**config.mk**
```make
export PLATFORM = asap7
export DESIGN_NAME = noc_out_port_alloc
export DESIGN_NICKNAME = d
export VERILOG_FILES = /design/src/rtl/noc_pkg.sv /design/src/rtl/noc_rr_arbiter.sv /design/src/rtl/noc_out_port_alloc.sv
export SDC_FILE = /design/constraint.sdc
export NUM_CORES = 1
export LEC_CHECK = 0
export BUFFER_PORTS_ARGS = -buffer_cell BUFx2_ASAP7_75t_R
export CORE_ASPECT_RATIO = 1.2
export CORE_MARGIN = 1.5
export CORE_UTILIZATION = 53
export CORNER = TC
export CTS_BUF_LIST = BUFx2_ASAP7_75t_R BUFx4_ASAP7_75t_R BUFx8_ASAP7_75t_R
export DETAILED_ROUTE_END_ITERATION = 16
export PLACE_DENSITY = 0.84
export SLEW_MARGIN = 20
export SYNTH_ARGS = -nofsm -noshare
export SYNTH_HDL_FRONTEND = slang
export SYNTH_SLANG_ARGS = --single-unit
```
**constraint.sdc**
```tcl
# times in ps, capacitances in fF
create_clock -name clk -period 770 [get_ports clk]
set_input_delay 38.5 -clock clk [delete_from_list [all_inputs] [get_ports clk]]
set_output_delay 38.5 -clock clk [all_outputs]
set_load 2 [all_outputs]
```
**src/rtl/noc_pkg.sv**
```systemverilog
// Shared NoC definitions: flit id encodings, flit field positions and a width helper.
package noc_pkg;

  localparam int unsigned FLIT_ID_W = 3;
  localparam logic [FLIT_ID_W-1:0] FLIT_HEADER = 3'b001;
  localparam logic [FLIT_ID_W-1:0] FLIT_BODY   = 3'b010;
  localparam logic [FLIT_ID_W-1:0] FLIT_TAIL   = 3'b100;

  // Field MSBs given as bit offsets below the flit MSB (DATA_WIDTH-1).
  localparam int unsigned FLIT_ID_MSB = 0;
  localparam int unsigned LEN_MSB     = 3;
  localparam int unsigned LEN_W       = 12;

  typedef enum logic {
    OPA_IDLE,
    OPA_LOCKED
  } opa_state_e;

  // Ceiling log2 with a minimum of one bit.
  function automatic int unsigned clog2(input int unsigned n);
    int unsigned r;
    r = 0;
    while ((64'd1 << r) < 64'(n)) r++;
    return (r == 0) ? 1 : r;
  endfunction

endpackage

```
**src/rtl/noc_rr_arbiter.sv**
```systemverilog
// Combinational round-robin pick: first request at or after ptr, wrapping modulo NUM_IN.
module noc_rr_arbiter
  import noc_pkg::*;
#(
  parameter int unsigned NUM_IN = 5
) (
  input  logic [NUM_IN-1:0]        req,
  input  logic [clog2(NUM_IN)-1:0] ptr,
  output logic [NUM_IN-1:0]        gnt,
  output logic [clog2(NUM_IN)-1:0] idx
);

  localparam int unsigned IDX_W = clog2(NUM_IN);

  logic             found;
  logic [IDX_W-1:0] pos;

  always_comb begin
    gnt   = '0;
    idx   = '0;
    found = 1'b0;
    pos   = '0;
    for (int unsigned k = 0; k < NUM_IN; k++) begin
      pos = (32'(ptr) + k >= NUM_IN) ? IDX_W'(32'(ptr) + k - NUM_IN) : IDX_W'(32'(ptr) + k);
      if (!found && req[pos]) begin
        found    = 1'b1;
        gnt[pos] = 1'b1;
        idx      = pos;
      end
    end
  end

endmodule

```
**src/rtl/noc_out_port_alloc.sv**
```systemverilog
// Output-port allocator: round-robin header arbitration, wormhole lock by length, credit flow control.
// Optional stall watchdog enabled with `define NOC_OPA_WATCHDOG_EN.
module noc_out_port_alloc
  import noc_pkg::*;
#(
  parameter int unsigned NUM_IN      = 5,
  parameter int unsigned DATA_WIDTH  = 32,
  parameter int unsigned CREDITS     = 4,
  parameter int unsigned WDOG_CYCLES = 1024
) (
  input  logic                         clk,
  input  logic                         rst,
  input  logic [NUM_IN-1:0]            req,
  input  logic [NUM_IN*DATA_WIDTH-1:0] in_flit,
  output logic [NUM_IN-1:0]            grant,
  output logic [DATA_WIDTH-1:0]        out_flit,
  output logic                         out_valid,
  input  logic                         credit_in,
  output logic                         busy,
  output logic [clog2(NUM_IN)-1:0]     owner,
  output logic [clog2(CREDITS+1)-1:0]  credits,
  output logic                         stall_err
);

  localparam int unsigned IDX_W  = clog2(NUM_IN);
  localparam int unsigned CRD_W  = clog2(CREDITS + 1);
  localparam int unsigned ID_TOP = DATA_WIDTH - 1 - FLIT_ID_MSB;
  localparam int unsigned LEN_TOP = DATA_WIDTH - 1 - LEN_MSB;
  localparam logic [CRD_W-1:0] CRD_MAX = CRD_W'(CREDITS);

  if (NUM_IN < 2 || NUM_IN > 16 || CREDITS < 1 || CREDITS > 255 ||
      WDOG_CYCLES == 0 || WDOG_CYCLES > 65535) begin : g_bad_param
    $error("noc_out_port_alloc: parameter out of range");
  end

  opa_state_e           state;
  logic [IDX_W-1:0]     rr_ptr;
  logic [LEN_W-1:0]     remaining;
  logic [NUM_IN-1:0]    hdr_req;
  logic [NUM_IN-1:0]    arb_gnt;
  logic [IDX_W-1:0]     arb_idx;
  logic [NUM_IN-1:0]    grant_c;
  logic                 gnt_any;
  logic [DATA_WIDTH-1:0] sel_flit;
  logic [LEN_W-1:0]     hdr_len;

  function automatic logic [IDX_W-1:0] wrap_inc(input logic [IDX_W-1:0] i);
    return (i == IDX_W'(NUM_IN - 1)) ? '0 : i + IDX_W'(1);
  endfunction

  // Only header flits may open a new packet.
  for (genvar i = 0; i < NUM_IN; i++) begin : g_hdr
    assign hdr_req[i] = req[i] && (in_flit[i*DATA_WIDTH + ID_TOP -: FLIT_ID_W] == FLIT_HEADER);
  end

  noc_rr_arbiter #(.NUM_IN(NUM_IN)) u_arb (
    .req (hdr_req),
    .ptr (rr_ptr),
    .gnt (arb_gnt),
    .idx (arb_idx)
  );

  // Grant decode from registered state only; credit_in never reaches grant.
  always_comb begin
    grant_c = '0;
    if (!rst && credits != '0) begin
      if (state == OPA_LOCKED) grant_c[owner] = req[owner];
      else                     grant_c = arb_gnt;
    end
  end

  assign grant   = grant_c;
  assign gnt_any = |grant_c;

  always_comb begin
    sel_flit = '0;
    for (int unsigned i = 0; i < NUM_IN; i++) begin
      if (grant_c[i]) sel_flit = in_flit[i*DATA_WIDTH +: DATA_WIDTH];
    end
  end

  assign hdr_len = sel_flit[LEN_TOP -: LEN_W];

  always_ff @(posedge clk or posedge rst) begin
    if (rst) begin
      state     <= OPA_IDLE;
      rr_ptr    <= '0;
      remaining <= '0;
      owner     <= '0;
      busy      <= 1'b0;
      credits   <= CRD_MAX;
      out_valid <= 1'b0;
      out_flit  <= '0;
    end else begin
      out_valid <= gnt_any;
      if (gnt_any) out_flit <= sel_flit;

      // Simultaneous grant and returned credit cancel; a return at full is dropped.
      if (gnt_any && !credit_in)
        credits <= credits - CRD_W'(1);
      else if (!gnt_any && credit_in && credits != CRD_MAX)
        credits <= credits + CRD_W'(1);

      case (state)
        OPA_IDLE: begin
          if (gnt_any) begin
            if (hdr_len <= LEN_W'(1)) begin
              rr_ptr <= wrap_inc(arb_idx);
            end else begin
              state     <= OPA_LOCKED;
              busy      <= 1'b1;
              owner     <= arb_idx;
              remaining <= hdr_len - LEN_W'(1);
            end
          end
        end
        OPA_LOCKED: begin
          if (gnt_any) begin
            remaining <= remaining - LEN_W'(1);
            if (remaining == LEN_W'(1)) begin
              state  <= OPA_IDLE;
              busy   <= 1'b0;
              owner  <= '0;
              rr_ptr <= wrap_inc(owner);
            end
          end
        end
        default: state <= OPA_IDLE;
      endcase
    end
  end

`ifdef NOC_OPA_WATCHDOG_EN
  localparam logic [15:0] WD_LIMIT = 16'(WDOG_CYCLES);

  logic [15:0] wd_cnt;

  // Counts locked cycles without progress; the error flag is sticky until reset.
  always_ff @(posedge clk or posedge rst) begin
    if (rst) begin
      wd_cnt    <= '0;
      stall_err <= 1'b0;
    end else if (state == OPA_LOCKED && !gnt_any) begin
      if (wd_cnt != WD_LIMIT) wd_cnt <= wd_cnt + 16'd1;
      if (wd_cnt + 16'd1 == WD_LIMIT) stall_err <= 1'b1;
    end else begin
      wd_cnt <= '0;
    end
  end
`else
  assign stall_err = 1'b0;
`endif

endmodule

```
Word-level counts from Yosys, hierarchy flattened. Cells that the tools add are included.

Register bits: 56. Input port bits: 168. Output and inout bits: 46.

Add/subtract/negate cells: 15. Order comparisons: 18. Equality and inequality tests: 14. Multiplexer cells: 78. Bitwise operators: 6. Reduce and logical (&&, ||, !) cells: 32.

Operators by type and width (count): 32-bit two-way mux (5); 3-bit two-way mux (22); 12-bit two-way mux (3); 5-bit two-way mux (7); 3-bit by 4-bit < comparator with 1-bit output, second input constant (6); 1-bit two-way mux (24); 12-bit case mux with 2 select lines (1); 12-bit by 1-bit subtractor with 12-bit output, second input constant (2); 5-bit bitwise OR (4); 1-bit logical AND (19); 1-bit binary-select mux with 3-bit select (6); 1-bit demux with 3-bit select (6); 3-bit by 1-bit >= comparator with 1-bit output, second input constant (6); 4-bit by 3-bit >= comparator with 1-bit output, second input constant (4); 3-bit by 1-bit equality test with 1-bit output, second input constant (5); 3-bit subtractor, second input constant (5); 12-bit by 1-bit equality test with 1-bit output, second input constant (1); 12-bit by 1-bit <= comparator with 1-bit output, second input constant (1); 3-bit case mux with 2 select lines (2); 3-bit by 1-bit adder with 3-bit output, second input constant (3); 3-bit by 2-bit adder with 4-bit output, second input constant (2); 4-bit AND reduction (2); 1-bit zero test (7); 3-bit equality test, second input constant (2); other kinds (14) (18).

Longest topological paths before layout. Gate-level depths: netlist of run 1.

Depth after elaboration: 28. Depth in mapped cells: 18. Mapped depth without buffers: 16.

Cells and area by module. A second synthesis of run 1 with hierarchy kept.

Cells, all modules: 663. Area total of the unflattened synthesis: 82.392 um^2.

Modules (own cells, without submodules): noc_out_port_alloc (instances 1, cells an instance 538, area an instance 68.993 um^2, sequential area each 21.228 um^2); noc_rr_arbiter (instances 1, cells an instance 125, area an instance 13.399 um^2, sequential area each 0.000 um^2).

Least setup slack after synthesis of run 1. Ideal clock, no wire load.

Kind: register to register. From: register rr_ptr[1]. To: register remaining[0]. Arrival time: 603.4 ps. Setup slack: 139.9 ps. Cell stages (with the launch flop): 19. Path buffers: 4. Clock period less this slack: 630.1 ps. Path through: DFFASRHQNx1 > BUFx6f > INVx5 > OR5x1 > AO21x1 > OA211x2 > OA211x2 > BUFx6f > AND3x1 > OR4x2 > AO221x1 > AO221x1 > AO221x1 > BUFx3 > OR5x1 > OA31x2 > BUFx6f > OA211x2 > AOI21x1.

Word-level cells in the longest chain between the ends: 28. Elaborated cells between the ends (all ways): 92. Those cells by class: add/sub: 10; order compare: 16; eq/ne: 3; mux: 44; bitwise: 4; reduce/logical: 15.

RTL lines: from (decl) (RTL line noc_out_port_alloc.sv:37) `logic [IDX_W-1:0] rr_ptr;`; from (signal assigned) (RTL line noc_out_port_alloc.sv:108) `rr_ptr <= wrap_inc(arb_idx);`; from (signal assigned) (RTL line noc_out_port_alloc.sv:124) `rr_ptr <= wrap_inc(owner);`; branches (longest 16 deep; another with 3-bit by 1-bit adder with 4-bit output); 5-bit two-way mux * (RTL line noc_rr_arbiter.sv:25) `if (!found && req[pos]) begin`; 5-bit two-way mux * (RTL line noc_out_port_alloc.sv:67) `if (state == OPA_LOCKED) grant_c[owner] = req[owner];`; 5-bit two-way mux * (RTL line noc_out_port_alloc.sv:66) `if (!rst && credits != '0) begin`; 32-bit two-way mux (5 in a row) (RTL line noc_out_port_alloc.sv:78) `if (grant_c[i]) sel_flit = in_flit[i*DATA_WIDTH +: DATA_WIDTH];`; 12-bit by 1-bit subtractor with 12-bit output (RTL line noc_out_port_alloc.sv:113) `remaining <= hdr_len - LEN_W'(1);`; 12-bit two-way mux (RTL line noc_out_port_alloc.sv:107) `if (hdr_len <= LEN_W'(1)) begin`; 12-bit two-way mux (RTL line noc_out_port_alloc.sv:106) `if (gnt_any) begin`; 12-bit case mux with 2 select lines (RTL line noc_out_port_alloc.sv:104) `case (state)`; to (signal assigned) (RTL line noc_out_port_alloc.sv:113); to (signal assigned) (RTL line noc_out_port_alloc.sv:119) `remaining <= remaining - LEN_W'(1);`; to (decl) (RTL line noc_out_port_alloc.sv:38) `logic [LEN_W-1:0] remaining;`.

Every way passes the cells marked *. The select of a mux whose other input is x is not followed. A chain may end at the register's enable or synchronous reset.

Final worst setup path of run 1.
From: register rr_ptr[0]. To: register remaining[0].

Same word-level chain as after synthesis.

==> results of run 1 <==
[state kept, by name, indices dropped and copies added (netlist names)]
| signal | cells |
|---|---|
| out_flit | 32 |
| remaining | 12 |
| credits | 3 |
| owner | 3 |
| rr_ptr | 3 |
| busy | 1 |
| out_valid | 1 |
| state | 1 |
[tightest hold or removal path, cell delays in order]
cell	delay, ps
BUFx2	15
BUFx2	20
INVx2	32
[routing by layer]
| layer | up-vias | track usage, % | part of all wire (%) |
|---|---|---|---|
| M4 | 232 | 3.06 | 13 |
| M5 | 0 | 7.21 | 11 |
| M7 | - | 0 | 0 |
| M1 | 2875 | - | - |
| M6 | 0 | 0 | 0 |
| M3 | 888 | 27.9 | 50 |
| M2 | 4140 | 25.1 | 26 |
[final timing paths]
kind / to / cells after the start
worst max register to register: remaining[0] / 14
worst min-delay path: credits[1] / 3
worst min register to register: remaining[8] / 1
min in group clk: credits[0] / 3
worst max-delay path: remaining[0] / 14
max in group asynchronous: credits[2] / 4
[where the power goes]
group	leakage, uW	switching (uW)	total, uW	internal [uW]
sequential	0.00976	23.3	155	131
combinational	0.0748	187	351	164
clock	0.00100	32.4	47.0	14.7
[cell usage after synthesis (all sizes together)]
| master | instances |
|---|---|
| XOR2 | 3 |
| XNOR2 | 10 |
| OA22 | 1 |
| OA31 | 4 |
| OR2 | 6 |
| AOI21 | 9 |
| AND4 | 21 |
| AO222 | 23 |
| AOI22 | 6 |
| AO21 | 46 |
| AND2 | 45 |
| AO211 | 3 |
| BUF | 51 |
| NOR2 | 16 |
| NOR3 | 5 |
| AO221 | 30 |
| OR5 | 4 |
| TIELO | 1 |
| OA21 | 34 |
| OR4 | 16 |
| TIEHI | 1 |
| OAI21 | 10 |
| DFFASRHQN | 56 |
| AO32 | 41 |
| AND5 | 6 |
| OR3 | 35 |
| INV | 79 |
| MAJ | 1 |
| OAI22 | 3 |
| OA211 | 23 |
| AND3 | 23 |
| NAND2 | 23 |
| AOI221 | 2 |
| AO22 | 3 |
[logic make-up (layout without fill, tap and decap cells)]
group / count (synthesis) / after routing / synth area share [%]
buffers and inverters: 130 / 317 / 9.67
and+or+nand+nor: 200 / 200 / 23.6
DFF: 56 / 56 / 26.7
AOI/OAI and AO/OA: 238 / 238 / 37.1
other: 2 / 57 / 0.110
adders and majority gates: 1 / 1 / 0.165
xor gates and xnor gates: 13 / 13 / 2.64
[through the flow]
step / power (uW) / worst slack, ps
after floorplan: 429 / 140
after global placement: 496 / 38.9
after detailed placement: 501 / 24.7
after CTS: 546 / 22.7
after global routing: 570 / 10.7
final: 552 / 24.6
[what timing repair did]
item / CTS / global route
hold buffers: 0 / 1
endpoints found under the setup margin: 0 / 2
setup buffers: 0 / 2
hold endpoints to repair: 0 / 13
[final cells by class]
cell class	instances	area (um2)	share of cell area (%)
Clock buffer	5	0.510	0.515
Tap cell	98	2.86	2.89
Tie cell	57	2.49	2.52
Multi-Input combinational cell	452	50.4	50.9
Inverter	79	3.54	3.58
Clock inverter	3	0.539	0.545
Sequential cell	56	21.2	21.4
Timing Repair Buffer	230	17.4	17.6
[cell usage in the layout, fill, tap and decap left out, types with 22 or more instances in the layout]
cell type	count
INVx1	76
AO21x1	45
NAND2x1	22
OA211x2	23
BUFx2	213
TIEHIx1	56
AO32x1	40
AND2x2	45
OA21x2	34
AO222x2	23
OR3x1	35
AO221x1	30
AND3x1	23
DFFASRHQNx1	56
==> flow_metrics.py, run 1 <==
metrics = {
    "outcome": {
        "outcome": "finished clean",
    },
    "finish": {
        "final_util_pct": 67.3,
        "fin_area_um2": 99.0,
        "antenna_cells": 0,
        "drive_above_1_share_pct": 45.1,
        "nets": 1049,
        "nFillCells": 816,
        "syn2layout_area_growth_pct": 24.7,
        "fin_cells": 980,
    },
    "route": {
        "wl_per_cell_um": 2.65,
        "vias_per_cell": 8.30,
        "vias": 8135,
        "drt_iter0_markers": 341,
        "wl_m2_um": 684,
        "post-route-drc-count": 0,
        "m4_length_um": 327,
        "ant_nets": 0,
        "drt_wl_total_um": 2600,
        "m3_length_um": 1290,
        "drt_first_pass_iters": 4,
    },
    "clock_tree": {
        "numClockSinks": 56,
        "cts_made_buffers": 5,
        "clk_pin_slew_ps": 35,
        "h-tree-depth": 2,
        "cts_tree": "built",
        "root_buffer": "BUFx4",
        "cts_max_path_buffers": 2,
        "clock_latency_ps": 64,
        "cts_resized": 0,
    },
    "worst_setup_path": {
        "startpoint_type": "flop",
        "crit_fanout": 21,
        "critPathArrivalTime_ps": 790,
        "crit_type": "reg2reg",
        "endpoint_kind": "flop",
        "cp_common_cell": "AO221x1",
        "slowest_stage": "DFFASRHQNx1",
        "path_cells": "BUFx3, XNOR2x2, AO221x1, OAI21x1, OA211x2, AND5x1, OR4x2, AO221x1, AO221x1, AO221x1, OR4x1, OA31x2, OA211x2, AOI21x1",
        "critPathTopFamily": "compound AO/OA/AOI/OAI gates",
        "critPathBufInv": 1,
        "r2r_slack_ps": 25,
        "critPathRequiredTime_ps": 814,
        "r2r-start": "rr_ptr[0]",
        "setup.worst_path.start": "rr_ptr[0]",
        "crit_path_max_incr_delay_ps": 99,
    },
    "floorplan": {
        "io-pin-count": 214,
        "fp-row-count": 49,
        "die_h_um": 16.4,
        "dieArea_um2": 233,
        "start_util_pct": 54.0,
        "die_w_um": 14.2,
        "core-area_um2": 147,
    },
    "placed_design": {
        "dp_hpwl_um": 2080,
        "dpl-instance-area_um2": 97.2,
        "globalplace.congestion": 0.621,
        "dpl.cell_count": 967,
        "portBuffers": 212,
    },
    "sta": {
        "tightest_slew_ps": 136,
        "clock.fmax_mhz": 1340,
        "fin_crit_sh_pct": 96.8,
        "tns_ps": 0,
        "whs_ps": 6.25,
        "maxSlewHeadroom_pct": 57.5,
        "fin_skew_ps": 5.21,
        "finalHoldViolations": 0,
        "period_minus_slack_ps": 745,
        "maxSlewViolCount": 0,
        "setup_viol": 0,
        "rsz0062_at_grt": "false",
    },
    "grt": {
        "overflow": 0,
        "grt_pass1_vias": 7571,
        "grt_max_degree": 57,
        "grt_first_pass_wirelength_um": 3870,
        "track_usage_pct": 13.0,
    },
    "logic_synthesis": {
        "synthCells": 640,
        "synth_top_area_share_pct": 26.7,
        "synth_seq_area_share_pct": 26.7,
        "syn_area_um2": 79.4,
        "synth_cell_types": 44,
        "synthTopCellsByArea": "DFFASRHQNx1 27%, AO32x1 5.9%, AO221x1 5.5%",
        "ys_warn_count": 1,
        "syn_area_per_cell_um2": 0.124,
        "synth_top_area_cell": "DFFASRHQNx1",
        "synth-seq-cells": 56,
    },
    "pwr": {
        "vdd_ir_drop_max_uv": 3430,
        "leakage_uw": 0.0855,
        "p_per_area_nw_per_um2": 5580,
    },
    "run": {
        "drv_cap": 0,
    },
    "min_path": {
        "worstHoldPathType": "in2async",
    },
}
Note: power is estimated with default switching activity, not from simulation.
==> run 2: changes to the inputs <==
--- a/config.mk
+++ b/config.mk
@@ -12,7 +12,7 @@
 export CORNER = TC
 export CTS_BUF_LIST = BUFx2_ASAP7_75t_R BUFx4_ASAP7_75t_R BUFx8_ASAP7_75t_R
 export DETAILED_ROUTE_END_ITERATION = 16
-export PLACE_DENSITY = 0.84
+export PLACE_DENSITY = 0.95
 export SLEW_MARGIN = 20
 export SYNTH_ARGS = -nofsm -noshare
 export SYNTH_HDL_FRONTEND = slang
==> flow_metrics.py, run 2 (synthesis gave the netlist of run 1 again) <==
metrics = {
    "placed_design": {
        "portBuffers": 212,
        "globalplace.congestion": 0.594,
        "pre_cts_ws_ps": 31.0,
        "dpl-instance-area_um2": 97.2,
        "dp_hpwl_um": 2080,
    },
    "route": {
        "wl_m2_um": 697,
        "post-route-drc-count": 0,
        "wl_per_cell_um": 2.59,
        "drt_wl_total_um": 2540,
        "m4_length_um": 352,
        "drt_first_pass_iters": 5,
        "drt_iter0_markers": 312,
        "vias": 8091,
        "vias_per_cell": 8.26,
        "ant_nets": 0,
        "m3_length_um": 1210,
    },
    "clock_tree": {
        "cts_resized": 0,
        "root_buffer": "BUFx4",
        "clock_latency_ps": 60,
        "clk_pin_slew_ps": 32,
        "cts_made_buffers": 5,
        "h-tree-depth": 2,
        "numClockSinks": 56,
        "cts_tree": "built",
        "cts_max_path_buffers": 2,
    },
    "worst_setup_path": {
        "worstRegToRegCells": 14,
        "crit_type": "reg2reg",
        "startpoint_type": "flop",
        "endpoint_kind": "flop",
        "critPathRequiredTime_ps": 814,
        "crit_fanout": 21,
        "worst_r2r_endpoint": "remaining[0]",
        "r2r_slack_ps": 18,
        "critPathArrivalTime_ps": 797,
        "r2r-start": "rr_ptr[0]",
    },
    "sta": {
        "period_minus_slack_ps": 752,
        "tns_ps": 0,
        "finalHoldViolations": 0,
        "maxSlewViolCount": 0,
        "setup_viol": 0,
        "fin_ws_ps": 17.8,
        "tightest_slew_ps": 165,
        "clock.fmax_mhz": 1330,
        "maxSlewHeadroom_pct": 48.6,
        "rsz0062_at_grt": "false",
        "fin_skew_ps": 4.74,
        "fin_crit_sh_pct": 97.7,
    },
    "floorplan": {
        "fp-row-count": 49,
        "die_h_um": 16.4,
        "core-area_um2": 147,
        "dieArea_um2": 233,
        "io-pin-count": 214,
        "die_w_um": 14.2,
        "start_util_pct": 54.0,
    },
    "grt": {
        "track_usage_pct": 12.6,
        "grt_first_pass_wirelength_um": 3740,
        "grt_max_degree": 57,
        "grt_pass1_vias": 7216,
        "overflow": 0,
    },
    "finish": {
        "largest_reg_flops": 32,
        "most-common-layout-cells": "214 x BUFx2, 76 x INVx1, 56 x DFFASRHQNx1, 56 x TIEHIx1",
        "drive_above_1_share_pct": 45.1,
        "syn2layout_area_growth_pct": 24.2,
        "nets": 1049,
        "fin_area_um2": 98.7,
        "antenna_cells": 0,
        "regMostFlops": "out_flit",
        "reg.largest.list": "out_flit x32, remaining x12",
        "mostFrequentLayoutCell": "BUFx2",
    },
    "run": {
        "drv_cap": 0,
    },
    "pwr": {
        "leakage_uw": 0.0852,
        "vdd_ir_drop_max_uv": 3170,
        "total_power_uw": 544,
        "p_per_area_nw_per_um2": 5510,
    },
    "min_path": {
        "worstHoldPathType": "in2async",
    },
    "outcome": {
        "outcome": "finished clean",
    },
}
## run 2: power breakdown
part	total, uW	switching [uW]	internal [uW]
combinational	347	183	163
sequential	157	24.9	132
clock	40.4	27.3	13.0
## run 2: worst max-delay path by stage
stage,from,to,cells after the start
floorplan,rr_ptr[1],remaining[0],18
global placement,rr_ptr[0],remaining[0],15
detailed placement,rr_ptr[0],remaining[0],14
CTS,rr_ptr[0],remaining[0],14
global route,rr_ptr[0],remaining[0],14
finish,rr_ptr[0],remaining[0],14
## run 2: cell type report
| type | instances | area, um2 |
|---|---|---|
| multi-input combinational | 452 | 50.4 |
| fill | 821 | 48.5 |
| sequential | 56 | 21.2 |
| timing repair buffer | 230 | 17.5 |
| inverter | 79 | 3.54 |
| tap | 98 | 2.86 |
| tie | 57 | 2.49 |
| clock buffer | 5 | 0.510 |
| clock inverter | 2 | 0.146 |
## run 2: repair_timing
item	in CTS	in global routing
setup endpoints to repair	0	0
setup buffers	0	0
hold buffers	0	2
endpoints found under the hold margin	0	3
## run 2: critical path, stage by stage, from the launching register on
cell and delay, ps:
DFFASRHQNx1 109, NOR2x1 48, NAND2x1 33, AO221x1 39
OAI21x1 18, OA211x2 50, AND5x1 34, OR4x2 59
AO221x1 35, AO221x1 30, AO221x1 47, OR4x1 73
OA31x2 72, OA211x2 65, AOI21x1 14
## run 2: routing by layer
metal	vias to the layer above	share of wire, %	global-route usage (%)
M7	-	0	0
M2	4110	27	25.5
M6	0	0	0
M1	2874	-	-
M4	213	14	3.68
M5	0	11	6.76
M3	894	47	25.6
## run 2: metrics by stage
stage          instances  hold WS [ps]  util, %
3_5_place_dp         967          68.8     66.0
4_1_cts              974          29.5     66.5
5_1_grt              979          10.3     67.1
6_report             979          11.6     67.1
3_3_place_gp         967          68.2     66.0
2_1_floorplan        695          63.1        -
